File: src/rtl/mult_pkg.sv
// Shared types and widths for the serial-multiplier feeder.
package mult_pkg;

  localparam int DATA_W = 8;
  localparam int PROD_W = 16;

  // Dispatch sequence: send both operands, wait for the product, fetch it, hold it for the client.
  typedef enum logic [2:0] {
    IDLE,
    PUT_A,
    PUT_B,
    WAIT,
    GET,
    HOLD
  } state_t;

endpackage

File: src/rtl/mult_feeder_fifo.sv
// Operand-pair FIFO: power-of-two depth, head word always visible on rdata.
module mult_feeder_fifo #(
  parameter int WIDTH = 16,
  parameter int DEPTH = 4
) (
  input  logic             clk,
  input  logic             rst,
  input  logic             push,
  input  logic             pop,
  input  logic [WIDTH-1:0] wdata,
  output logic [WIDTH-1:0] rdata,
  output logic             full,
  output logic             empty
);

  localparam int PTR_W = $clog2(DEPTH);

  logic [WIDTH-1:0] mem [DEPTH];
  logic [PTR_W-1:0] wr_ptr;
  logic [PTR_W-1:0] rd_ptr;
  logic [PTR_W:0]   count;
  logic             do_push;
  logic             do_pop;

  // A full FIFO ignores push even if a pop happens on the same edge.
  assign do_push = push && !full;
  assign do_pop  = pop && !empty;

  assign full  = (count == (PTR_W+1)'(DEPTH));
  assign empty = (count == '0);
  assign rdata = mem[rd_ptr];

  // Pointers wrap naturally because DEPTH is a power of two; count tracks occupancy.
  always_ff @(posedge clk) begin
    if (rst) begin
      wr_ptr <= '0;
      rd_ptr <= '0;
      count  <= '0;
    end else begin
      if (do_push) wr_ptr <= wr_ptr + 1'b1;
      if (do_pop)  rd_ptr <= rd_ptr + 1'b1;
      case ({do_push, do_pop})
        2'b10:   count <= count + 1'b1;
        2'b01:   count <= count - 1'b1;
        default: count <= count;
      endcase
    end
  end

  // Storage array; contents are don't-care until written, so no reset.
  always_ff @(posedge clk) begin
    if (do_push) mem[wr_ptr] <= wdata;
  end

endmodule

File: src/rtl/mult_feeder.sv
// Queues operand pairs and drives them one at a time through a serial multiplier,
// holding each product until the client takes it; flags a sticky error on timeout.
module mult_feeder
  import mult_pkg::*;
#(
  parameter int DEPTH   = 4,
  parameter int TIMEOUT = 64
) (
  input  logic              clk,
  input  logic              rst,
  input  logic              in_valid,
  output logic              in_ready,
  input  logic [DATA_W-1:0] in_a,
  input  logic [DATA_W-1:0] in_b,
  output logic              m_put,
  output logic [DATA_W-1:0] m_idata,
  output logic              m_get,
  input  logic              m_ready,
  input  logic              m_result_valid,
  input  logic [PROD_W-1:0] m_result,
  output logic              out_valid,
  input  logic              out_ready,
  output logic [PROD_W-1:0] out_prod,
  output logic              err,
  output logic              busy
);

  localparam int CNT_W = $clog2(TIMEOUT + 1);

  state_t              state;
  state_t              state_next;
  logic [2*DATA_W-1:0] head;
  logic                fifo_full;
  logic                fifo_empty;
  logic                fifo_pop;
  logic [CNT_W-1:0]    wait_cnt;
  logic                timeout_hit;

  mult_feeder_fifo #(
    .WIDTH(2 * DATA_W),
    .DEPTH(DEPTH)
  ) u_fifo (
    .clk  (clk),
    .rst  (rst),
    .push (in_valid),
    .pop  (fifo_pop),
    .wdata({in_a, in_b}),
    .rdata(head),
    .full (fifo_full),
    .empty(fifo_empty)
  );

  assign in_ready    = !fifo_full;
  assign busy        = (state != IDLE) || !fifo_empty;
  assign timeout_hit = (state == WAIT) && !m_result_valid
                       && (wait_cnt == CNT_W'(TIMEOUT - 1));

  // State register.
  always_ff @(posedge clk) begin
    if (rst) state <= IDLE;
    else     state <= state_next;
  end

  // Next-state and multiplier strobes; strobes and operand bus are zero outside the states that use them.
  always_comb begin
    state_next = state;
    m_put      = 1'b0;
    m_get      = 1'b0;
    m_idata    = '0;
    fifo_pop   = 1'b0;
    case (state)
      IDLE: begin
        if (!fifo_empty && m_ready) state_next = PUT_A;
      end
      PUT_A: begin
        m_put      = 1'b1;
        m_idata    = head[2*DATA_W-1:DATA_W];
        state_next = PUT_B;
      end
      PUT_B: begin
        m_put      = 1'b1;
        m_idata    = head[DATA_W-1:0];
        fifo_pop   = 1'b1;
        state_next = WAIT;
      end
      WAIT: begin
        if (m_result_valid)   state_next = GET;
        else if (timeout_hit) state_next = IDLE;
      end
      GET: begin
        m_get      = 1'b1;
        state_next = HOLD;
      end
      HOLD: begin
        if (out_ready) state_next = IDLE;
      end
      default: state_next = IDLE;
    endcase
  end

  // Wait-cycle counter restarts as each transaction enters WAIT; the error flag is sticky until reset.
  always_ff @(posedge clk) begin
    if (rst) begin
      wait_cnt <= '0;
      err      <= 1'b0;
    end else begin
      if (state == PUT_B) begin
        wait_cnt <= '0;
      end else if ((state == WAIT) && !m_result_valid) begin
        wait_cnt <= wait_cnt + 1'b1;
      end
      if (timeout_hit) err <= 1'b1;
    end
  end

  // Product register: loaded when fetched, held stable until the client accepts it.
  always_ff @(posedge clk) begin
    if (rst) begin
      out_valid <= 1'b0;
      out_prod  <= '0;
    end else if (state == GET) begin
      out_valid <= 1'b1;
      out_prod  <= m_result;
    end else if ((state == HOLD) && out_ready) begin
      out_valid <= 1'b0;
    end
  end

endmodule

File: config.mk
export PLATFORM = ihp-sg13g2
export DESIGN_NAME = mult_feeder
export DESIGN_NICKNAME = d
export VERILOG_FILES = /design/src/rtl/mult_pkg.sv /design/src/rtl/mult_feeder_fifo.sv /design/src/rtl/mult_feeder.sv
export SDC_FILE = /design/constraint.sdc
export NUM_CORES = 1
export LEC_CHECK = 0
export BUFFER_PORTS_ARGS = -buffer_cell sg13g2_buf_2
export CAP_MARGIN = 25
export CORE_MARGIN = 20
export CORE_UTILIZATION = 62
export DETAILED_ROUTE_END_ITERATION = 16
export GPL_ROUTABILITY_DRIVEN = 1
export MAX_ROUTING_LAYER = Metal4
export PLACE_DENSITY = 0.95
export SLEW_MARGIN = 25
export SYNTH_ARGS = -nofsm -noshare
export SYNTH_HDL_FRONTEND = slang
export SYNTH_HIERARCHICAL = 1
export SYNTH_SLANG_ARGS = --single-unit
File: constraint.sdc
create_clock -name clk -period 2.8 [get_ports clk]
set_input_delay 0.56 -clock clk [delete_from_list [all_inputs] [get_ports clk]]
set_output_delay 0.56 -clock clk [all_outputs]
set_load 0.02 [all_outputs]
* Word-level counts from Yosys, hierarchy flattened *
Memories as Yosys holds them, arrays and structs flattened. A register that Yosys moved wholly into a read port is not among the register bits.
Index checks and enable logic that the tools add are counted.

operators by class
  add/subtract/negate cells = 5
  reductions and logical operators = 18
  mux-type cells = 16
  eq/ne operators = 12

operator list
  kind                                                                number
  3-bit case mux with 6 select lines                                  1
  8-bit case mux with 2 select lines                                  1
  3-bit two-way mux                                                   4
  3-bit == test, second input constant                                3
  7-bit by 1-bit adder with 7-bit output, second input constant       1
  7-bit by 6-bit == test with 1-bit output, second input constant     1
  1-bit two-way mux                                                   7
  3-bit by 2-bit == test with 1-bit output, second input constant     2
  1-bit logical AND                                                   6
  3-bit logical NOT                                                   2
  3-bit case mux with 2 select lines                                  1
  2-bit by 1-bit adder with 2-bit output, second input constant       2
  2-bit two-way mux                                                   2
  2-bit != test, second input constant                                2
  2-bit nonzero test                                                  2
  2-bit OR reduction                                                  2
  3-bit by 1-bit adder with 3-bit output, second input constant       1
  3-bit by 1-bit == test with 1-bit output, second input constant     1
  1-bit logical NOT                                                   3
  3-bit != test, second input constant                                1
  3-bit AND reduction                                                 1
  3-bit nonzero test                                                  1
  3-bit by 1-bit subtractor with 3-bit output, second input constant  1
  2-bit by 1-bit == test with 1-bit output, second input constant     1
  other kinds (2)                                                     2

word-level totals
  bits in writable memories = 64
  memories = 1
  flip-flop bits (word level) = 35
  input port bits = 38
  output and inout bits = 30
  word-level logic and storage cells = 60

memory list
  name        depth  bits a word  read ports  clocked after Yosys merged registers in  write ports  RTL line                RTL
  u_fifo.mem  4      16           1           1                                        1            mult_feeder_fifo.sv:18  logic [WIDTH-1:0] mem [DEPTH];

* Depth between registers and ports, before layout *
Gate-level depths: netlist of the first run.

  depth after elaboration = 6
  gate-level depth with buffers = 7

* Modules after synthesis *
Netlist of the first run, hierarchy kept.

by module, submodules not included
  module            times used  area an instance (um^2)  sequential area each (um^2)  cells each
  mult_feeder_fifo  1           6022.0                   3576.2                       210
  mult_feeder       1           2670.4                   1371.7                       165

* Least setup slack after synthesis of the first run *
No wires, ideal clock.

  path kind = reg-to-output
  start = reg (tool-made name)
  end = out m_idata[0]
  stages on the path, launching flop included = 6
  path slack = 1245 ps
  buffers on the path = 2
  required time = 2240 ps
  arrival = 995 ps
  cell sequence = dfrbpq_1 -> buf_2 -> buf_2 -> mux4_1 -> a22oi_1 -> nor2_1

RTL lines
  item           RTL line           RTL
  end, declared  mult_feeder.sv:16  output logic [DATA_W-1:0] m_idata,

==> results of run 1 <==
[worst register-to-register path, stage by stage, from the launching register on]
cell and delay (ps):
dfrbpq_1 230, nand2b_2 150, o21ai_1 320, or3_2 220, buf_1 240, buf_1 260, mux2_1 210
[stage by stage]
| step | utilization, % | instances | power, mW | hold WS (ps) | setup slack (ps) |
|---|---|---|---|---|---|
| final | 77.2 | 573 | 3.81 | 297 | 680 |
| after global routing | 77.2 | 573 | 3.93 | 321 | 588 |
| after CTS | 77.2 | 573 | 3.82 | 299 | 673 |
| after detailed placement | 73.8 | 545 | 3.01 | 288 | 949 |
| after global placement | 73.8 | 545 | 2.97 | 277 | 1020 |
| after floorplan | - | 474 | 2.84 | 299 | 1250 |
[final cells by class]
class	count	area (µm²)
Sequential cell	101	4950
Tie cell	101	733
Fill cell	486	3060
Clock buffer	17	392
Clock inverter	11	59.9
Inverter	10	67.1
Timing Repair Buffer	92	789
Multi-Input combinational cell	241	3340
[cell usage in the layout (no fill, tap or decap), types with 4 or more instances in the layout]
cell type	count
tiehi	101
nor2_1	32
mux4_1	16
inv_1	20
mux2_2	12
nor2b_1	4
buf_1	25
dfrbpq_1	101
buf_2	67
buf_8	16
mux2_1	53
nand2b_1	4
o21ai_1	4
xnor2_1	9
nor3_1	6
nand2_1	38
a21oi_1	23
a22oi_1	10
[where the power goes]
group / total [mW] / switching, mW / internal (mW)
Combinational: 0.548 / 0.247 / 0.301
Clock: 0.794 / 0.351 / 0.443
Sequential: 2.47 / 0.132 / 2.34
Total: 3.81 / 0.730 / 3.08
[cell families after synthesis]
family                 after synthesis  share of synthesized area, %
AO/OA/AOI/OAI                       40                          4.55
other                                2                         0.167
XOR/XNOR                            10                          1.67
multiplexers                        81                          20.8
flip-flops                         101                          56.9
buffers and inverters               31                          4.47
AND/OR/NAND/NOR                    110                          11.4
[worst max-delay path by stage]
stage | startpoint | endpoint | slack (ps)
finish | flip-flop | m_idata[0] | 680
global route | flip-flop | m_idata[6] | 590
CTS | flip-flop | m_idata[0] | 670
detailed placement | in_valid | u_fifo/mem[3][0] | 950
global placement | in_valid | u_fifo/mem[3][12] | 1020
floorplan | flip-flop | m_idata[0] | 1250
[sequential cells by signal, summed over array words and instances (netlist names), named ones only]
register       count
u_fifo/wr_ptr      2
err                1
u_fifo/mem        64
out_valid          1
wait_cnt           7
state              3
out_prod          16
u_fifo/rd_ptr      2
u_fifo/count       3
[routing by layer]
layer   track usage [%]  vias up  wire length, µm
Metal5                -        -                0
Metal4                0        0              659
Metal3             12.1      115             6130
Metal2             25.0     1572             9470
Metal1                -     1709                -
==> flow_summary_export.csv, run 1 <==
group,metric,value,unit
run_status,status,"finished, violations left",
run_status,violations,"max-fanout violations",
clocking,cts_root_buf,"buf_4",
clocking,cts_buffer_depth,2,
cells_and_area,diodes,0,
worst_setup_path,r2r-start,"u_fifo/count[0]",
worst_setup_path,rr_worst_depth,6,
sta,hold_viol,0,
logic_synthesis,yosysUniqueCellTypes,36,
worst_setup_path,path_depth,5,
routing,route.detailed.drc,0,
worst_hold_path,hp-class,"flip-flop to flip-flop",
sta,final_min_period_over_clock_period,75.7,%
routing,drtIter0Drc,266,
worst_setup_path,cp_top_family,"buffers and inverters",
worst_setup_path,path_class,"flip-flop to output port",
routing,vias,3396,
logic_synthesis,yosys-top-cells-area,"dfrbpq_1 57%, mux2_1 11%, mux4_1 7.0%",
clocking,clock_sinks,101,
cells_and_area,final_area,0.0103,mm²
floorplan,num_rows,30,
clocking,cts_resized,0,
clocking,htreeDepth,4,
routing,routed_wl,16300,µm
global_routing,grt_pass1_wl,25100,µm
global_routing,grt_usage,12.3,%
logic_synthesis,seq_area_frac_synth,56.9,%
floorplan,taps,0,
floorplan,core_area,0.0134,mm²
clocking,clkSlewWorstSetupHoldPaths,40,ps
sta,drv_slew,0,
floorplan,die-area,0.0251,mm²
cells_and_area,fin_nets,602,
floorplan,start_util,64.9,%
pwr,vdd_drop_max,2890,µV
flow_run,cap_violations,0,
pwr,powerDensity,369,mW/mm²
placement,port_buffers,67,
worst_setup_path,r2r_slack,1060,ps
clocking,clock_latency,340,ps
worst_setup_path,slowest_delay,340,ps
global_routing,grt_pass1_vias,3447,
logic_synthesis,syn_area,0.00869,mm²
sta,fin_crit,2120,ps
worst_hold_path,worstHoldStart,"err",
logic_synthesis,yosys-top-cells-count,"101 x dfrbpq_1, 53 x mux2_1, 38 x nand2_1",
sta,rsz0062_at_grt,"no",
global_routing,grt_max_degree,17,
clocking,cts_setup_buffers,0,
worst_setup_path,endpoint_kind,"output port",
clocking,numCtsBuffers,17,
cells_and_area,drive_gt1_share,19.7,%
placement,dp_hpwl,11900,µm
worst_setup_path,rr_endpoint,"u_fifo/mem[3][0]",
sta,worstMarginPinSlew,436,ps
worst_setup_path,cp-start-kind,"flip-flop",
sta,drv_fanout,1,
global_routing,antenna_found_initial,0,
sta,fin_setup_tns,0,ps
routing,routed_via_density,5.93,
floorplan,num_io_pins,68,
logic_synthesis,netlist_instances,375,
worst_setup_path,crit_chain,"buf_1 -> mux4_1 -> a22oi_1 -> nor2_1 -> buf_2",
logic_synthesis,yosysMostFrequentCell,"dfrbpq_1",
worst_setup_path,critPathBufInv,2,
routing,postRouteAntennaNets,0,
sta,worst_clock_skew,3.44,ps
logic_synthesis,yosysTopAreaCellShare,56.9,%
worst_setup_path,cp.required,2240,ps
sta,setup_viol,0,
worst_setup_path,crit_arrival,1560,ps
sta,slew_headroom,82.6,%
placement,place_area,0.00988,mm²
sta,fmax,472,MHz
logic_synthesis,ys_ff_latch,101,
worst_setup_path,slowest_stage,"buf_1",
floorplan,die_y,158,µm
clocking,cts_tree,"built",
pwr,power_leakage,267,nW
routing,drt-pass1-iter-count,4,
logic_synthesis,yosys_warnings,4,
cells_and_area,area_growth,18.8,%
placement,gp_congestion,0.678,
logic_synthesis,yosys.area.top_type,"dfrbpq_1",
floorplan,die_x,158,µm
worst_setup_path,crit_fanout,7,
logic_synthesis,synth-main-ff-cell,"dfrbpq_1",
worst_hold_path,hold_path_depth,2,
logic_synthesis,syn_area_per_cell,23.2,µm²
routing,wl_per_cell,28.4,µm
worst_hold_path,min_to,"err",
global_routing,grt_overflow,0,
clocking,cts_hold_buffers,0,
(Power assumes the default switching activity.)
==> run 2, diff against run 1 <==
--- a/config.mk
+++ b/config.mk
@@ -5,14 +5,15 @@
 export SDC_FILE = /design/constraint.sdc
 export NUM_CORES = 1
 export LEC_CHECK = 0
+export ABC_AREA = 1
 export BUFFER_PORTS_ARGS = -buffer_cell sg13g2_buf_2
 export CAP_MARGIN = 25
 export CORE_MARGIN = 20
-export CORE_UTILIZATION = 62
+export CORE_UTILIZATION = 57
 export DETAILED_ROUTE_END_ITERATION = 16
 export GPL_ROUTABILITY_DRIVEN = 1
 export MAX_ROUTING_LAYER = Metal4
-export PLACE_DENSITY = 0.95
+export PLACE_DENSITY = 0.88
 export SLEW_MARGIN = 25
 export SYNTH_ARGS = -nofsm -noshare
 export SYNTH_HDL_FRONTEND = slang
==> constraint.sdc (replaced) <==
create_clock -name clk -period 2.17 [get_ports clk]
set_input_delay 0.434 -clock clk [delete_from_list [all_inputs] [get_ports clk]]
set_output_delay 0.434 -clock clk [all_outputs]
set_load 0.02 [all_outputs]
==> run 2 against run 1 <==
The flow still finishes with violations (max-fanout violations). Combinational power is 77% higher. Highest routed layer unchanged. Largest power group unchanged. Largest cell class unchanged. Non-clock buffer count rose by 16. Via count increased by 19%.
==> flow_summary_export.csv, run 2 <==
group,metric,value,unit
routing,postRouteAntennaNets,0,
placement,place_area,0.00998,mm²
clocking,clkSlewWorstSetupHoldPaths,40,ps
floorplan,core_area,0.0145,mm²
cells_and_area,diodes,0,
global_routing,grt_max_degree,17,
clocking,cts_resized,0,
pwr,power_leakage,311,nW
pwr,total_power,5.42,mW
placement,gp_congestion,0.583,
worst_setup_path,slowest_delay,230,ps
cells_and_area,final_common_cell,"nand2_1",
logic_synthesis,yosys.area.top_type,"dfrbpq_1",
routing,top_layer,"Metal4",
global_routing,antenna_found_initial,0,
sta,fmax,540,MHz
sta,drv_fanout,1,
worst_setup_path,crit_chain,"buf_1 -> buf_1 -> a21oi_1 -> a22oi_1 -> inv_1 -> o21ai_1 -> buf_2",
cells_and_area,drive_gt1_share,13.5,%
global_routing,grt_pass1_wl,24800,µm
routing,routed_wl,15400,µm
sta,worstMarginPinSlew,347,ps
sta,fin_crit,1850,ps
floorplan,die-area,0.0268,mm²
sta,fin_setup_tns,0,ps
placement,dp_cells,728,
logic_synthesis,yosys_warnings,4,
cells_and_area,fillers,657,
placement,port_buffers,67,
global_routing,grt_overflow,0,
logic_synthesis,yosysMostFrequentCell,"nand2_1",
logic_synthesis,syn_area_per_cell,15.8,µm²
worst_setup_path,endpoint_kind,"output port",
routing,route.detailed.drc,0,
clocking,cts_tree,"built",
sta,setup_viol,0,
clocking,clock_sinks,101,
floorplan,num_io_pins,68,
cells_and_area,top_register,"u_fifo/mem",
floorplan,num_rows,31,
placement,dp_hpwl,12200,µm
worst_hold_path,min_to,"out_valid",
worst_setup_path,crit_arrival,1420,ps
logic_synthesis,synth-main-ff-cell,"dfrbpq_1",
worst_setup_path,rr_endpoint,"out_prod[9]",
cells_and_area,final_cell_mix,"123 x nand2_1, 101 x dfrbpq_1, 101 x tiehi, 90 x o21ai_1, 77 x inv_1",
routing,routed_via_density,5.36,
logic_synthesis,seq_area_frac_synth,56.9,%
global_routing,grt_pass1_vias,4123,
floorplan,taps,0,
floorplan,die_y,164,µm
worst_setup_path,slowest_stage,"dfrbpq_1",
worst_setup_path,cp-start-kind,"flip-flop",
logic_synthesis,yosysUniqueCellTypes,30,
clocking,cts_setup_buffers,0,
sta,drv_slew,0,
worst_setup_path,crit_fanout,8,
cells_and_area,final_area,0.0104,mm²
flow_run,cap_violations,0,
routing,drt-pass1-iter-count,4,
sta,worst_hold_slack,243,ps
logic_synthesis,yosys-top-cells-count,"123 x nand2_1, 101 x dfrbpq_1, 90 x o21ai_1",
worst_setup_path,r2r-start,"state[1]",
worst_setup_path,rr_worst_depth,7,
routing,metal4_length,393,µm
run_status,status,"finished, violations left",
cells_and_area,area_growth,19.9,%
routing,vias,4051,
global_routing,grt_usage,11.1,%
logic_synthesis,netlist_instances,550,
logic_synthesis,ys_ff_latch,101,
routing,drtIter0Drc,176,
routing,wl_metal3,6740,µm
cells_and_area,finalNonFillerCells,756,
clocking,cts_buffer_depth,2,
floorplan,die_x,164,µm
worst_setup_path,path_class,"flip-flop to output port",
sta,slew_headroom,86.2,%
routing,metal2_length,8220,µm
sta,worst_clock_skew,3.13,ps
clocking,numCtsBuffers,17,
floorplan,start_util,60.2,%
worst_hold_path,worstHoldStart,"rst",
sta,rsz0062_at_grt,"no",
logic_synthesis,yosys-top-cells-area,"dfrbpq_1 57%, nand2_1 10%, o21ai_1 9.4%",
worst_hold_path,hp-class,"input port to flip-flop",
worst_setup_path,cp.required,1740,ps
logic_synthesis,syn_area,0.00870,mm²
worst_setup_path,path_common_cell,"buf_1",
clocking,cts_hold_buffers,0,
pwr,powerDensity,519,mW/mm²
clocking,htreeDepth,4,
sta,hold_viol,0,
cells_and_area,largestRegisters,"u_fifo/mem x64, out_prod x16, wait_cnt x7",
worst_setup_path,r2r_slack,940,ps
clocking,cts_root_buf,"buf_4",
sta,final_min_period_over_clock_period,85.3,%
run_status,violations,"max-fanout violations",
cells_and_area,largest_reg_flops,64,
pwr,vdd_drop_max,8420,µV
routing,wl_per_cell,20.3,µm
logic_synthesis,yosysTopAreaCellShare,56.9,%
cells_and_area,fin_nets,785,
worst_hold_path,hold_path_depth,2,
clocking,clock_latency,340,ps
[run 2: cell types whose count changed in the layout (fill, tap and decap cells not counted), sizes merged, moves of 36 or more]
cell   previous run  this run
mux2             65         0
o21ai             4        90
nand2            38       130
a21oi            23        59
inv              21        79
[run 2: cell families (layout without fill, tap and decap cells)]
group           count (synthesis)  in the layout  share of synthesized area, %
simple gates                  183            183                          16.6
compound gates                165            165                          17.6
flops                         101            101                          56.9
buf+inv                        97            204                          8.45
other cells                     2            101                         0.167
xor+xnor                        2              2                         0.334
[run 2: final cells by class]
| type | instances | area [µm²] | share of cell area (%) |
|---|---|---|---|
| clock inverters | 11 | 59.9 | 0.574 |
| repair buffers | 108 | 907 | 8.70 |
| tie cells | 101 | 733 | 7.03 |
| inverters | 68 | 385 | 3.69 |
| clock buffers | 17 | 392 | 3.76 |
| flip-flops and latches | 101 | 4950 | 47.4 |
| multi-input cells | 350 | 3000 | 28.8 |
[run 2: metrics by stage]
stage | util [%] | worst slack [ps]
after floorplan | - | 875
after global placement | 69.0 | 738
after detailed placement | 69.0 | 679
after CTS | 72.1 | 310
after global routing | 72.1 | 159
final | 72.1 | 318
[run 2: worst max path at each step]
stage,cells after the start,start,end,slack (ps)
2_1_floorplan,7,flip-flop,m_idata[0],880
3_3_place_gp,8,flip-flop,m_idata[0],740
3_5_place_dp,7,flip-flop,m_idata[7],680
4_1_cts,7,flip-flop,m_idata[7],310
5_1_grt,7,flip-flop,m_idata[5],160
6_report,7,flip-flop,m_idata[2],320
[run 2: per-layer routing]
layer	vias up	GRT usage, %
Metal1	2176	-
Metal2	1784	20.5
Metal3	91	12.4
Metal4	0	0.0856
Metal5	-	-
[run 2: power breakdown]
part,switching (mW),internal [mW],total (mW)
clock,0.453,0.572,1.02
sequential,0.212,3.21,3.42
combinational,0.602,0.365,0.968
[run 2: worst max-delay path, delay by kind of cell (launching register included)]
| kind | cells | cell delay [ps] |
|---|---|---|
| AO/OA/AOI/OAI | 3 | 280 |
| buffers and inverters | 4 | 570 |
| flip-flops | 1 | 230 |
